File: src/rtl/bit_serializer.sv
// Parallel-to-serial converter: takes a WIDTH-bit word over valid/ready and
// emits it one bit per shift_en cycle on ser_out, qualified by ser_valid.
module bit_serializer #(
   parameter int unsigned WIDTH     = 8,
   parameter bit          MSB_FIRST = 1'b1
) (
   input  logic             clk,
   input  logic             reset,
   input  logic             load_valid,
   output logic             load_ready,
   input  logic [WIDTH-1:0] load_data,
   input  logic             shift_en,
   input  logic             flush,
   output logic             ser_out,
   output logic             ser_valid,
   output logic             busy,
   output logic             done
);

   localparam int unsigned CW = $clog2(WIDTH + 1);

   typedef enum logic {S_IDLE, S_SHIFT} state_t;

   state_t           r_state,      w_state_nxt;
   logic [WIDTH-1:0] r_shreg,      w_shreg_nxt;
   logic [CW-1:0]    r_cnt,        w_cnt_nxt;
   logic             r_ser_out,    w_ser_out_nxt;
   logic             r_ser_valid,  w_ser_valid_nxt;
   logic             r_done,       w_done_nxt;
   logic             r_busy,       w_busy_nxt;
   logic             r_load_ready, w_load_ready_nxt;
   logic             w_next_bit;
   logic [WIDTH-1:0] w_shreg_shifted;

   assign w_next_bit      = MSB_FIRST ? r_shreg[WIDTH-1] : r_shreg[0];
   assign w_shreg_shifted = MSB_FIRST ? {r_shreg[WIDTH-2:0], 1'b0}
                                      : {1'b0, r_shreg[WIDTH-1:1]};

   // State and output registers
   always_ff @(posedge clk or negedge reset) begin
      if (!reset) begin
         r_state      <= S_IDLE;
         r_shreg      <= '0;
         r_cnt        <= '0;
         r_ser_out    <= 1'b0;
         r_ser_valid  <= 1'b0;
         r_done       <= 1'b0;
         r_busy       <= 1'b0;
         r_load_ready <= 1'b1;
      end else begin
         r_state      <= w_state_nxt;
         r_shreg      <= w_shreg_nxt;
         r_cnt        <= w_cnt_nxt;
         r_ser_out    <= w_ser_out_nxt;
         r_ser_valid  <= w_ser_valid_nxt;
         r_done       <= w_done_nxt;
         r_busy       <= w_busy_nxt;
         r_load_ready <= w_load_ready_nxt;
      end
   end

   // Next-state and next-output logic; flush wins over everything else
   always_comb begin
      w_state_nxt     = r_state;
      w_shreg_nxt     = r_shreg;
      w_cnt_nxt       = r_cnt;
      w_ser_out_nxt   = r_ser_out;
      w_ser_valid_nxt = 1'b0;
      w_done_nxt      = 1'b0;

      if (flush) begin
         w_state_nxt = S_IDLE;
         w_cnt_nxt   = '0;
      end else begin
         case (r_state)
            S_IDLE: begin
               if (load_valid) begin
                  w_shreg_nxt = load_data;
                  w_cnt_nxt   = CW'(WIDTH);
                  w_state_nxt = S_SHIFT;
               end
            end
            S_SHIFT: begin
               if (shift_en) begin
                  w_ser_out_nxt   = w_next_bit;
                  w_ser_valid_nxt = 1'b1;
                  w_shreg_nxt     = w_shreg_shifted;
                  w_cnt_nxt       = (r_cnt != '0) ? r_cnt - CW'(1) : '0;
                  if (r_cnt == CW'(1)) begin
                     w_done_nxt  = 1'b1;
                     w_state_nxt = S_IDLE;
                  end
               end
            end
            default: w_state_nxt = S_IDLE;
         endcase
      end

      // Ready is registered, so it reflects the state being entered
      w_load_ready_nxt = (w_state_nxt == S_IDLE);
      w_busy_nxt       = (w_state_nxt == S_SHIFT);
   end

   assign load_ready = r_load_ready;
   assign ser_out    = r_ser_out;
   assign ser_valid  = r_ser_valid;
   assign busy       = r_busy;
   assign done       = r_done;

endmodule

File: config.mk
export PLATFORM = ihp-sg13g2
export DESIGN_NAME = bit_serializer
export DESIGN_NICKNAME = d
export VERILOG_FILES = /design/src/rtl/bit_serializer.sv
export SDC_FILE = /design/constraint.sdc
export NUM_CORES = 1
export LEC_CHECK = 0
export BUFFER_PORTS_ARGS = -buffer_cell sg13g2_buf_2
export CAP_MARGIN = 20
export CELL_PAD_IN_SITES_DETAIL_PLACEMENT = 1
export CELL_PAD_IN_SITES_GLOBAL_PLACEMENT = 1
export CORE_AREA = 22 22 85 88
export CTS_CLUSTER_SIZE = 8
export DETAILED_ROUTE_END_ITERATION = 10
export DIE_AREA = 0 0 107 110
export MAX_ROUTING_LAYER = Metal4
export PLACE_DENSITY = 0.67
export REMOVE_ABC_BUFFERS = 1
export SYNTH_ARGS = -nofsm -noshare
export SYNTH_HDL_FRONTEND = slang
export SYNTH_SLANG_ARGS = --single-unit
export TNS_END_PERCENT = 10
File: constraint.sdc
create_clock -name clk -period 2.3 [get_ports clk]
set_clock_uncertainty 0.05 [all_clocks]
set_input_delay 0.115 -clock clk [delete_from_list [all_inputs] [get_ports clk]]
set_output_delay 0.115 -clock clk [all_outputs]
set_load 0.05 [all_outputs]
# Yosys cells after proc, flatten, opt, wreduce, memory -nomap -nowiden
# Index checks and enable logic that the tools add are counted.
# totals
register_bits,17
inputBits,13
out_inout_bits,5
word_cells,40
# op_classes
add_sub_neg,1
eq_ne,5
mux,20
bitwise,3
n_reduce_logical,4
# op_table
cell,count
two-way mux 4 bit,4
two-way mux 8 bit,2
case mux 8 bit (2 select lines),1
two-way mux 1 bit,11
case mux 4 bit (2 select lines),1
"inequality test 3 bit, second input constant",2
AND reduction 3 bit,2
"== test 4 x 1 -> 1 bit, second input constant",1
"inequality test 2 bit, second input constant",2
nonzero test 4 bit,1
"subtractor 4 x 1 -> 4 bit, second input constant",1
inverter 1 bit,3
case mux 1 bit (2 select lines),1
AND reduction 2 bit,1

# Logic depth before layout (Yosys ltp)
# Gate-level depths: netlist (run 1).
# depth
word_depth,6
depth_mapped,4

# Worst setup path after synthesis (run 1)
# OpenSTA, ideal clock, no wires.
# synth_path
path_kind,register to register
start,register busy (netlist name)
end,register r_shreg[1]
t_arrival_ns,0.868
required_ns,2.128
setup_slack_ns,1.260
path_stages_with_launch,4
n_path_buf,1
cell_sequence,dfrbpq_1 buf_1 mux2_1 mux2_1
# synth_lines
element,line,source
to (signal assigned),52,r_shreg <= w_shreg_nxt;
to (decl),25,"logic [WIDTH-1:0] r_shreg, w_shreg_nxt;"

==> results of run 1 <==
==> layout make-up <==
| type | count | area share |
|---|---|---|
| inverter | 4 | 0.0129 |
| multi-input combinational | 45 | 0.340 |
| clock inverter | 3 | 0.00966 |
| clock buffer | 5 | 0.0268 |
| timing repair buffer | 22 | 0.118 |
| sequential | 17 | 0.492 |
==> path summary, 6_finish.rpt <==
| check | cells after the start | slack, ns | endpoint |
|---|---|---|---|
| max | 3 | 1.25 | r_shreg[5] |
| min | 1 | 0.07 | r_cnt[2] |
| max reg2reg | 3 | 1.25 | r_shreg[5] |
| min reg2reg | 1 | 0.27 | r_shreg[3] |
| max in group asynchronous | 3 | 1.59 | r_shreg[3] |
| min in group clk | 3 | 0.13 | done |
==> logic make-up (layout without fill, tap and decap cells) <==
family                 Yosys count  in the layout
DFF                             17             17
and+or+nand+nor                 22             22
AOI/OAI and AO/OA                6              6
buffers and inverters            7             34
muxes                           17             17
==> flip-flops by register name, indices dropped and copies added, names as in the netlist <==
name / cells
r_shreg: 8
r_cnt: 4
busy: 1
done: 1
load_ready: 1
ser_out: 1
ser_valid: 1
==> metal layers <==
layer / part of all wire / vias up
Metal3: 0.46 / 0
Metal1: - / 304
Metal2: 0.54 / 249
Metal5: 0 / -
Metal4: 0 / 0
==> timing repair <==
item                                    CTS  global route
hold endpoints to repair                  0             1
endpoints found under the setup margin    0             0
hold buffers                              0             1
==> where the power goes <==
group / switching [uW] / internal, uW / total (uW)
clock: 69.3 / 47.1 / 117
sequential: 18.9 / 464 / 483
combinational: 46.6 / 54.2 / 101
total: 135 / 566 / 701
==> synthesized netlist by cell type <==
| cell type | count | share of area |
|---|---|---|
| nor2b_1 | 2 | 0.012 |
| o21ai_1 | 2 | 0.012 |
| and2_1 | 1 | 0.0062 |
| mux2_1 | 17 | 0.21 |
| nand3b_1 | 1 | 0.0087 |
| buf_1 | 1 | 0.0050 |
| nand2b_2 | 1 | 0.0099 |
| a21o_1 | 1 | 0.0087 |
| nand2b_1 | 2 | 0.012 |
| buf_2 | 1 | 0.0062 |
| nor2_1 | 4 | 0.020 |
| nand2_1 | 1 | 0.0050 |
| nand3_1 | 2 | 0.012 |
| nor3_1 | 4 | 0.025 |
| nor4_1 | 1 | 0.0075 |
| buf_4 | 1 | 0.0099 |
| a21oi_1 | 3 | 0.019 |
| or2_1 | 1 | 0.0062 |
| dfrbpq_1 | 17 | 0.57 |
| inv_1 | 4 | 0.015 |
| or3_1 | 2 | 0.017 |
==> worst max-delay path, delay by kind of cell (launching register included) <==
family	cells	cell delay [ns]
flip-flops	1	0.27
multiplexers	1	0.21
AND/OR/NAND/NOR	1	0.14
AO/OA/AOI/OAI	1	0.25
==> stage by stage <==
step	worst slack [ns]	power (uW)	utilization
after global placement	1.30	588	0.399
after floorplan	1.07	555	-
after detailed placement	1.27	591	0.399
after global routing	1.16	734	0.419
final	1.25	701	0.419
after CTS	1.23	707	0.414
==> flow_metrics.tcl, run 1 <==
set metrics [dict create \
    layout-drive-gt1-share 0.240 \
    end_kind "flop" \
    worst_path_max_delay_cell "dfrbpq_1" \
    setup_viol_count_final 0 \
    stdcell_area_um2 1690 \
    antenna_found_initial 0 \
    numPortBuffers 17 \
    rsz0062_at_grt "false" \
    synth_cell_types 21 \
    start_util 0.361 \
    grt_max_degree 9 \
    diodes 0 \
    instances_no_fill 96 \
    overflow 0 \
    ir_worst_vdd_v 0.00114 \
    antenna_left 0 \
    synth_compound_area_frac 0.0398 \
    regArea_um2 833 \
    busiest_layer "Metal2" \
    fill_cells 282 \
    outcome "finished clean" \
    timing.hold.ws_ns 0.0712 \
    nWellTaps 0 \
    hold_violations 0 \
    r2r_start "busy" \
    setup_tns_ns 0 \
    drv_fanout 0 \
    ctsResizeCount 0 \
    power_density_nw_per_um2 414 \
    max_freq_mhz 956 \
    period_minus_slack_ns 1.05 \
    core-area_um2 4040 \
    gr-usage-metal2 0.0821 \
    syn-cell-area_um2 1460 \
    tightest_slew_ns 0.230 \
    synth-simple-area-share 0.143 \
    slowest_delay_ns 0.27 \
    wl_metal4_um 0 \
    wl_metal2_mm 1.37 \
    grt_pass1_vias 660 \
    dpl.hpwl_mm 2.01 \
    final_common_cell "buf_2" \
    critPathMaxFanout 8 \
    fin_crit_sh 0.455 \
    post-cts-setup-buffers 0 \
    h-tree-depth 2 \
    die_h_um 110 \
    yosysWarnings 1 \
    clkSinkCount 17 \
    numCtsBuffers 5 \
    crit_path_start "busy" \
    relSlewSlack 0.908 \
    dp_cells 87 \
    drtPass1Iterations 2 \
    multiInputGateArea_um2 575 \
    dpl_cell_area_um2 1610 \
    io_pins 18 \
    clock_latency_ns 0.19 \
    hp-class "in -> async" \
    worstPathRequired_ns 2.32 \
    ys_seq_area_frac 0.570 \
    postSynthCellCount 69 \
    gp_congestion 0.589 \
    power_leakage_uw 0.146 \
    vias 553 \
    synth_seq_cells 17 \
    synth_comb_area_leader "multiplexers" \
    cts_max_path_buffers 2 \
    path_class "reg -> reg" \
    slew_viol_final 0 \
    wirelength_mm 2.56 \
    viasPerCell 5.76 \
    arrival_ns 1.06 \
    cp-start-kind "flop" \
    cap_viol_max_count 0 \
    cts.clk_slew.worst_paths_ns 0.06 \
    die_w_um 107 \
    die_area_um2 11800 \
    use_metal4 0 \
    grt_pass1_wl_mm 4.14 \
    metal3_length_mm 1.19 \
    synthMuxAreaShare 0.211 \
    synth-xor-area-share 0 \
    tritoncts "done" \
    area_growth_pct 15.8 \
    crit_path_cell_trace "nand2b_2, a21o_1, mux2_1" \
    mostFrequentLayoutCells "buf_2, mux2_1, dfrbpq_1" \
    std_cell_rows 17 \
    metal3_usage 0.0599 \
    track_usage 0.0484 \
    wl_per_cell_um 26.7 \
    drc 0 \
    avgSynthCellArea_um2 21.2 \
    drtIter0Drc 23 \
    cts-root-buf "buf_2" \
    nets 108 \
]
Power figures use the tool's default switching activity.
==> inputs of run 2 (changes only) <==
Settings changed: ABC_AREA set to 1, CORE_AREA 22 22 85 88 to unset, CORE_MARGIN set to 22, CORE_UTILIZATION set to 37, DIE_AREA 0 0 107 110 to unset, PLACE_DENSITY 0.67 to 0.72.
Clock period 2.3 ns to 0.9 ns, I/O delays scaled along.
==> run 2 against run 1 <==
The flow now finishes with violations (negative setup slack). Worst setup slack worse by 1.3 ns. Sequential cell count did not move. Synthesized cell count is 46% higher. Fmax up 16%. Critical path depth rose by 4. Combinational power grew to 3.8 times the previous value. Clock power increased to 2.6 times the previous value. First-iteration DRC count down 39%. Power grew to 2.8 times the previous value. Non-clock buffer count up 15. Critical path type unchanged. Largest power group unchanged.
==> flow_metrics.tcl, run 2 <==
set metrics [dict create \
    vias 750 \
    setup_slack_ns -0.00249 \
    synth_top_area_share 0.549 \
    mostFrequentLayoutCells "nand2_1, buf_2, dfrbpq_1" \
    nWellTaps 0 \
    path_class "reg -> reg" \
    tightest_slew_ns 0.223 \
    antenna_left 0 \
    hold_violations 0 \
    yosysMostFrequentCell "nand2_1" \
    diodes 0 \
    io_pins 18 \
    dp_slack_ns 0.00839 \
    drtIter0Drc 14 \
    ir_worst_vdd_v 0.00471 \
    track_usage 0.0556 \
    layout-drive-gt1-share 0.306 \
    power_leakage_uw 0.116 \
    h-tree-depth 2 \
    drc 0 \
    period_minus_slack_ns 0.902 \
    setup_viol_count_final 1 \
    multiInputGateArea_um2 601 \
    yosysWarnings 1 \
    top_register "r_shreg" \
    numPortBuffers 17 \
    numCtsBuffers 5 \
    rsz0062_at_grt "true" \
    start_util 0.393 \
    drv_fanout 0 \
    grt_pass1_vias 793 \
    cts_max_path_buffers 2 \
    final_common_cell "nand2_1" \
    cts.clk_slew.worst_paths_ns 0.06 \
    clock_latency_ns 0.19 \
    yosysTopAreaCell "dfrbpq_1" \
    postSynthCellCount 101 \
    wirelength_mm 3.13 \
    grt_max_degree 9 \
    wl_metal4_um 16 \
    area_growth_pct 29.4 \
    cp-start-kind "flop" \
    nets 156 \
    syn-cell-area_um2 1520 \
    end_kind "flop" \
    largest_register_ffs 8 \
    relSlewSlack 0.911 \
    std_cell_rows 16 \
    synth_cell_types 15 \
    slew_viol_final 0 \
    avgSynthCellArea_um2 15.0 \
    die_area_um2 11700 \
    instances_no_fill 144 \
    tritoncts "done" \
    die_h_um 108 \
    grt_pass1_wl_mm 4.95 \
    power_density_nw_per_um2 982 \
    fin_crit_sh 1.00 \
    drtPass1Iterations 4 \
    die_w_um 108 \
    critPathMaxFanout 5 \
    ys_top_cells_by_area "dfrbpq_1, nand2_1, o21ai_1" \
    synth_commonest_cells "nand2_1, dfrbpq_1, inv_1" \
    max_freq_mhz 1110 \
    wl_per_cell_um 21.8 \
    violations "negative setup slack" \
    gp_congestion 0.613 \
    antenna_found_initial 0 \
    viasPerCell 5.21 \
    fill_cells 277 \
    dp_cells 129 \
    regArea_um2 835 \
    hp-class "in -> reg" \
    synth_seq_cells 17 \
    wl_metal2_mm 1.76 \
    synth_ff_type "dfrbpq_1" \
    cap_viol_max_count 0 \
    ys_seq_area_frac 0.549 \
    arrival_ns 0.94 \
    worstPathRequired_ns 0.93 \
    overflow 0 \
    dpl.hpwl_mm 2.40 \
    core-area_um2 3860 \
    outcome "complete, but fails checks" \
    metal3_length_mm 1.36 \
    cts-root-buf "buf_2" \
    clkSinkCount 17 \
    top_regs "r_shreg x8, r_cnt x4" \
]
[run 2: changes by cell type after synthesis, sizes merged, moves of 4 or more]
cell,change
nand2,+33
mux2,-17
inv,+9
nor2,+7
o21ai,+7
nor3,-4
[run 2: final timing paths]
check,depth (start not counted),start,endpoint,slack (ns)
max,7,busy,r_cnt[0],-0.002
min,4,flush,busy,0.05
max reg2reg,7,busy,r_cnt[0],-0.002
min reg2reg,2,ser_out,ser_out,0.25
max in group asynchronous,3,reset,load_ready,0.18
min in group asynchronous,2,reset,r_cnt[2],0.34
[run 2: logic make-up (layout without fill, tap and decap cells)]
| group | Yosys count | count (layout) | share of synthesized area |
|---|---|---|---|
| AND/OR/NAND/NOR | 52 | 52 | 0.272 |
| XOR/XNOR | 2 | 2 | 0.0191 |
| flip-flops | 17 | 17 | 0.549 |
| buffers and inverters | 15 | 58 | 0.0706 |
| AO/OA/AOI/OAI | 15 | 15 | 0.0897 |
[run 2: timing repair]
| item | 4_1_cts | 5_1_grt |
|---|---|---|
| gates resized for setup | 2 | 10 |
| hold endpoints to repair | 2 | 1 |
| cloned | 0 | 0 |
| hold buffers | 2 | 1 |
| setup endpoints to repair | 7 | 11 |
| pin swaps | 0 | 2 |
| setup buffers | 0 | 4 |
[run 2: stage by stage]
step | TNS, ns | cell area (um^2) | hold slack (ns) | util | power, uW
final | -0.00249 | 1960 | 0.0451 | 0.508 | 1930
after global routing | -0.643 | 1960 | 0.0367 | 0.508 | 2020
after CTS | 0 | 1870 | 0.0118 | 0.485 | 1910
after detailed placement | 0 | 1770 | 0.168 | 0.460 | 1600
after global placement | 0 | 1770 | 0.170 | 0.460 | 1590
after floorplan | -2.57 | 1490 | 0.0920 | - | 1460
[run 2: final cells by class]
cell class,instances,share of cell area
inverter,13,0.0388
sequential,17,0.425
multi-input combinational,69,0.306
clock buffer,5,0.0231
clock inverter,3,0.00832
timing repair buffer,37,0.199
[run 2: power by group]
part,switching (uW),internal [uW]
clock,183,120
sequential,38.1,1200
combinational,223,162
[run 2: per-layer routing]
metal	global-route usage	share of wire	vias to the layer above
Metal1	-	-	411
Metal2	0.0990	0.56	335
Metal4	0	0.0051	0
Metal3	0.0647	0.43	4
Metal5	-	0	-
[run 2: worst max-delay path, cell delays in order (launching register included)]
cell and delay, ns:
dfrbpq_2 0.22, inv_4 0.04, nor2_2 0.11, buf_1 0.11, nand2_2 0.05, nor2_2 0.08
nand2_1 0.08, nand2_1 0.04
==> inputs of run 3 (changes only) <==
Settings changed: CORE_MARGIN 22 to unset, SETUP_SLACK_MARGIN set to 0.4.
==> run 3 against run 2 <==
The flow finishes with violations (negative hold slack). Sequential share of layout area rose by 0.44 points. Global-route usage rose by 1.0 points. Sequential cell count did not move. Cell count fell by 2.8%. Via count fell by 1.6%. Combinational power rose by 2%. First-iteration DRC count rose by 100%. Clock power fell by 1%. Largest power group unchanged.
==> flow_metrics.tcl, run 3 (synthesis results as in run 2) <==
set metrics [dict create \
    stdcell_area_um2 1960 \
    nets 152 \
    path_class "reg -> reg" \
    timing.hold.ws_ns -0.00623 \
    crit_top_cell "nand3_1" \
    overflow 0 \
    cp-start-kind "flop" \
    grt_pass1_vias 781 \
    critPathMaxFanout 5 \
    die_w_um 99.0 \
    tightest_slew_ns 0.168 \
    drc 0 \
    viasPerCell 5.27 \
    antenna_left 0 \
    setup_viol_count_final 0 \
    dpl_cell_area_um2 1720 \
    die_h_um 99.0 \
    power_density_nw_per_um2 994 \
    numCtsBuffers 5 \
    io_pins 18 \
    max_freq_mhz 1190 \
    std_cell_rows 16 \
    dpl.hpwl_mm 2.17 \
    die_area_um2 9810 \
    fin_crit_sh 0.937 \
    crit_path_start "busy" \
    top_regs "r_shreg x8, r_cnt x4" \
    h-tree-depth 2 \
    mostFrequentLayoutCells "nand2_1, buf_2, inv_1" \
    clkSinkCount 17 \
    slowest_delay_ns 0.22 \
    cp_top_family "simple AND/OR/NAND/NOR gates" \
    worstPathRequired_ns 0.92 \
    hold_violations 1 \
    hp-class "in -> reg" \
    drv_fanout 0 \
    diodes 0 \
    nWellTaps 0 \
    wl_metal2_mm 1.68 \
    power_leakage_uw 0.114 \
    outcome "complete, but fails checks" \
    grt_pass1_wl_mm 4.77 \
    relSlewSlack 0.933 \
    rsz0062_at_grt "true" \
    wl_metal4_um 44 \
    start_util 0.396 \
    area_growth_pct 28.9 \
    crit_path_cell_trace "inv_4, nand3_1, nand2_2, buf_1, nand3_1, nand2_1" \
    slew_viol_final 0 \
    crit_path_end "r_shreg[0]" \
    worstRegToRegCells 6 \
    cp_num_cells 6 \
    end_kind "flop" \
    period_minus_slack_ns 0.843 \
    tritoncts "done" \
    wirelength_mm 2.95 \
    metal3_length_mm 1.23 \
    violations "negative hold slack" \
    top_register "r_shreg" \
    worst_path_max_delay_cell "dfrbpq_2" \
    wl_per_cell_um 21.1 \
    setup_tns_ns 0 \
    cts-root-buf "buf_2" \
    r2r_end "r_shreg[0]" \
    r2r_slack_ns 0.06 \
    vias 738 \
    largest_register_ffs 8 \
    cts.clk_slew.worst_paths_ns 0.06 \
    clock_latency_ns 0.19 \
    drtPass1Iterations 4 \
    timing.critical_path.buf_inv 2 \
    track_usage 0.0657 \
    core-area_um2 3830 \
    drtIter0Drc 28 \
    r2r_start "busy" \
    antenna_found_initial 0 \
    cts_max_path_buffers 2 \
    grt_max_degree 9 \
    gp_congestion 0.570 \
    fill_cells 276 \
    layout-drive-gt1-share 0.336 \
    arrival_ns 0.87 \
    final_common_cell "nand2_1" \
    ir_worst_vdd_v 0.00592 \
    cap_viol_max_count 0 \
    numPortBuffers 17 \
]
run 3: changes by cell type in the layout (fill, tap and decap cells not counted), sizes merged:
cell         before  now
buf              39   38
dlygate4sd3       3    0
run 3: cell type report:
| type | count | area (um^2) | share of cell area |
|---|---|---|---|
| Sequential cell | 17 | 840 | 0.429 |
| Multi-Input combinational cell | 69 | 602 | 0.308 |
| Timing Repair Buffer | 33 | 374 | 0.191 |
| Inverter | 13 | 78.0 | 0.0399 |
| Clock buffer | 5 | 45.4 | 0.0232 |
| Clock inverter | 3 | 16.3 | 0.00835 |
run 3: what timing repair did:
action	CTS	global route
setup endpoints to repair	22	22
setup buffers	5	2
gates resized for setup	4	22
pin swaps	2	3
hold endpoints to repair	1	4
run 3: worst reg2reg max path, stage delays in order, from the launching register on:
cell and delay [ns]:
dfrbpq_2 0.22, inv_4 0.04, nand3_1 0.12, nand2_2 0.10, buf_1 0.09, nand3_1 0.07, nand2_1 0.05
run 3: how the worst min path moves through the flow:
stage,from,slack [ns],to,cells past startpoint
floorplan,reset,0.09,busy,0
global placement,load_data[0],0.18,r_shreg[0],3
detailed placement,load_data[0],0.19,r_shreg[0],3
CTS,load_data[0],-0.01,r_shreg[0],3
global route,load_data[0],-0.03,r_shreg[0],3
finish,load_data[0],-0.006,r_shreg[0],3
run 3: routing by layer:
metal	vias up	GRT usage	part of all wire
Metal5	-	-	0
Metal4	0	0	0.015
Metal3	10	0.0721	0.42
Metal2	326	0.123	0.57
Metal1	402	-	-
run 3: report_power, final:
part,internal [uW],switching [uW]
combinational,176,218
clock,120,178
sequential,1210,44.4
run 3: through the flow:
| step | utilization | cells | power (uW) | hold WS [ns] | setup slack, ns |
|---|---|---|---|---|---|
| 2_1_floorplan | - | 99 | 1460 | 0.0920 | -0.236 |
| 3_3_place_gp | 0.449 | 125 | 1570 | 0.183 | 0.0622 |
| 3_5_place_dp | 0.449 | 125 | 1580 | 0.195 | -0.00242 |
| 4_1_cts | 0.481 | 138 | 1890 | -0.00986 | 0.0473 |
| 5_1_grt | 0.510 | 140 | 2050 | -0.0257 | -0.0159 |
| 6_report | 0.510 | 140 | 1940 | -0.00623 | 0.0569 |
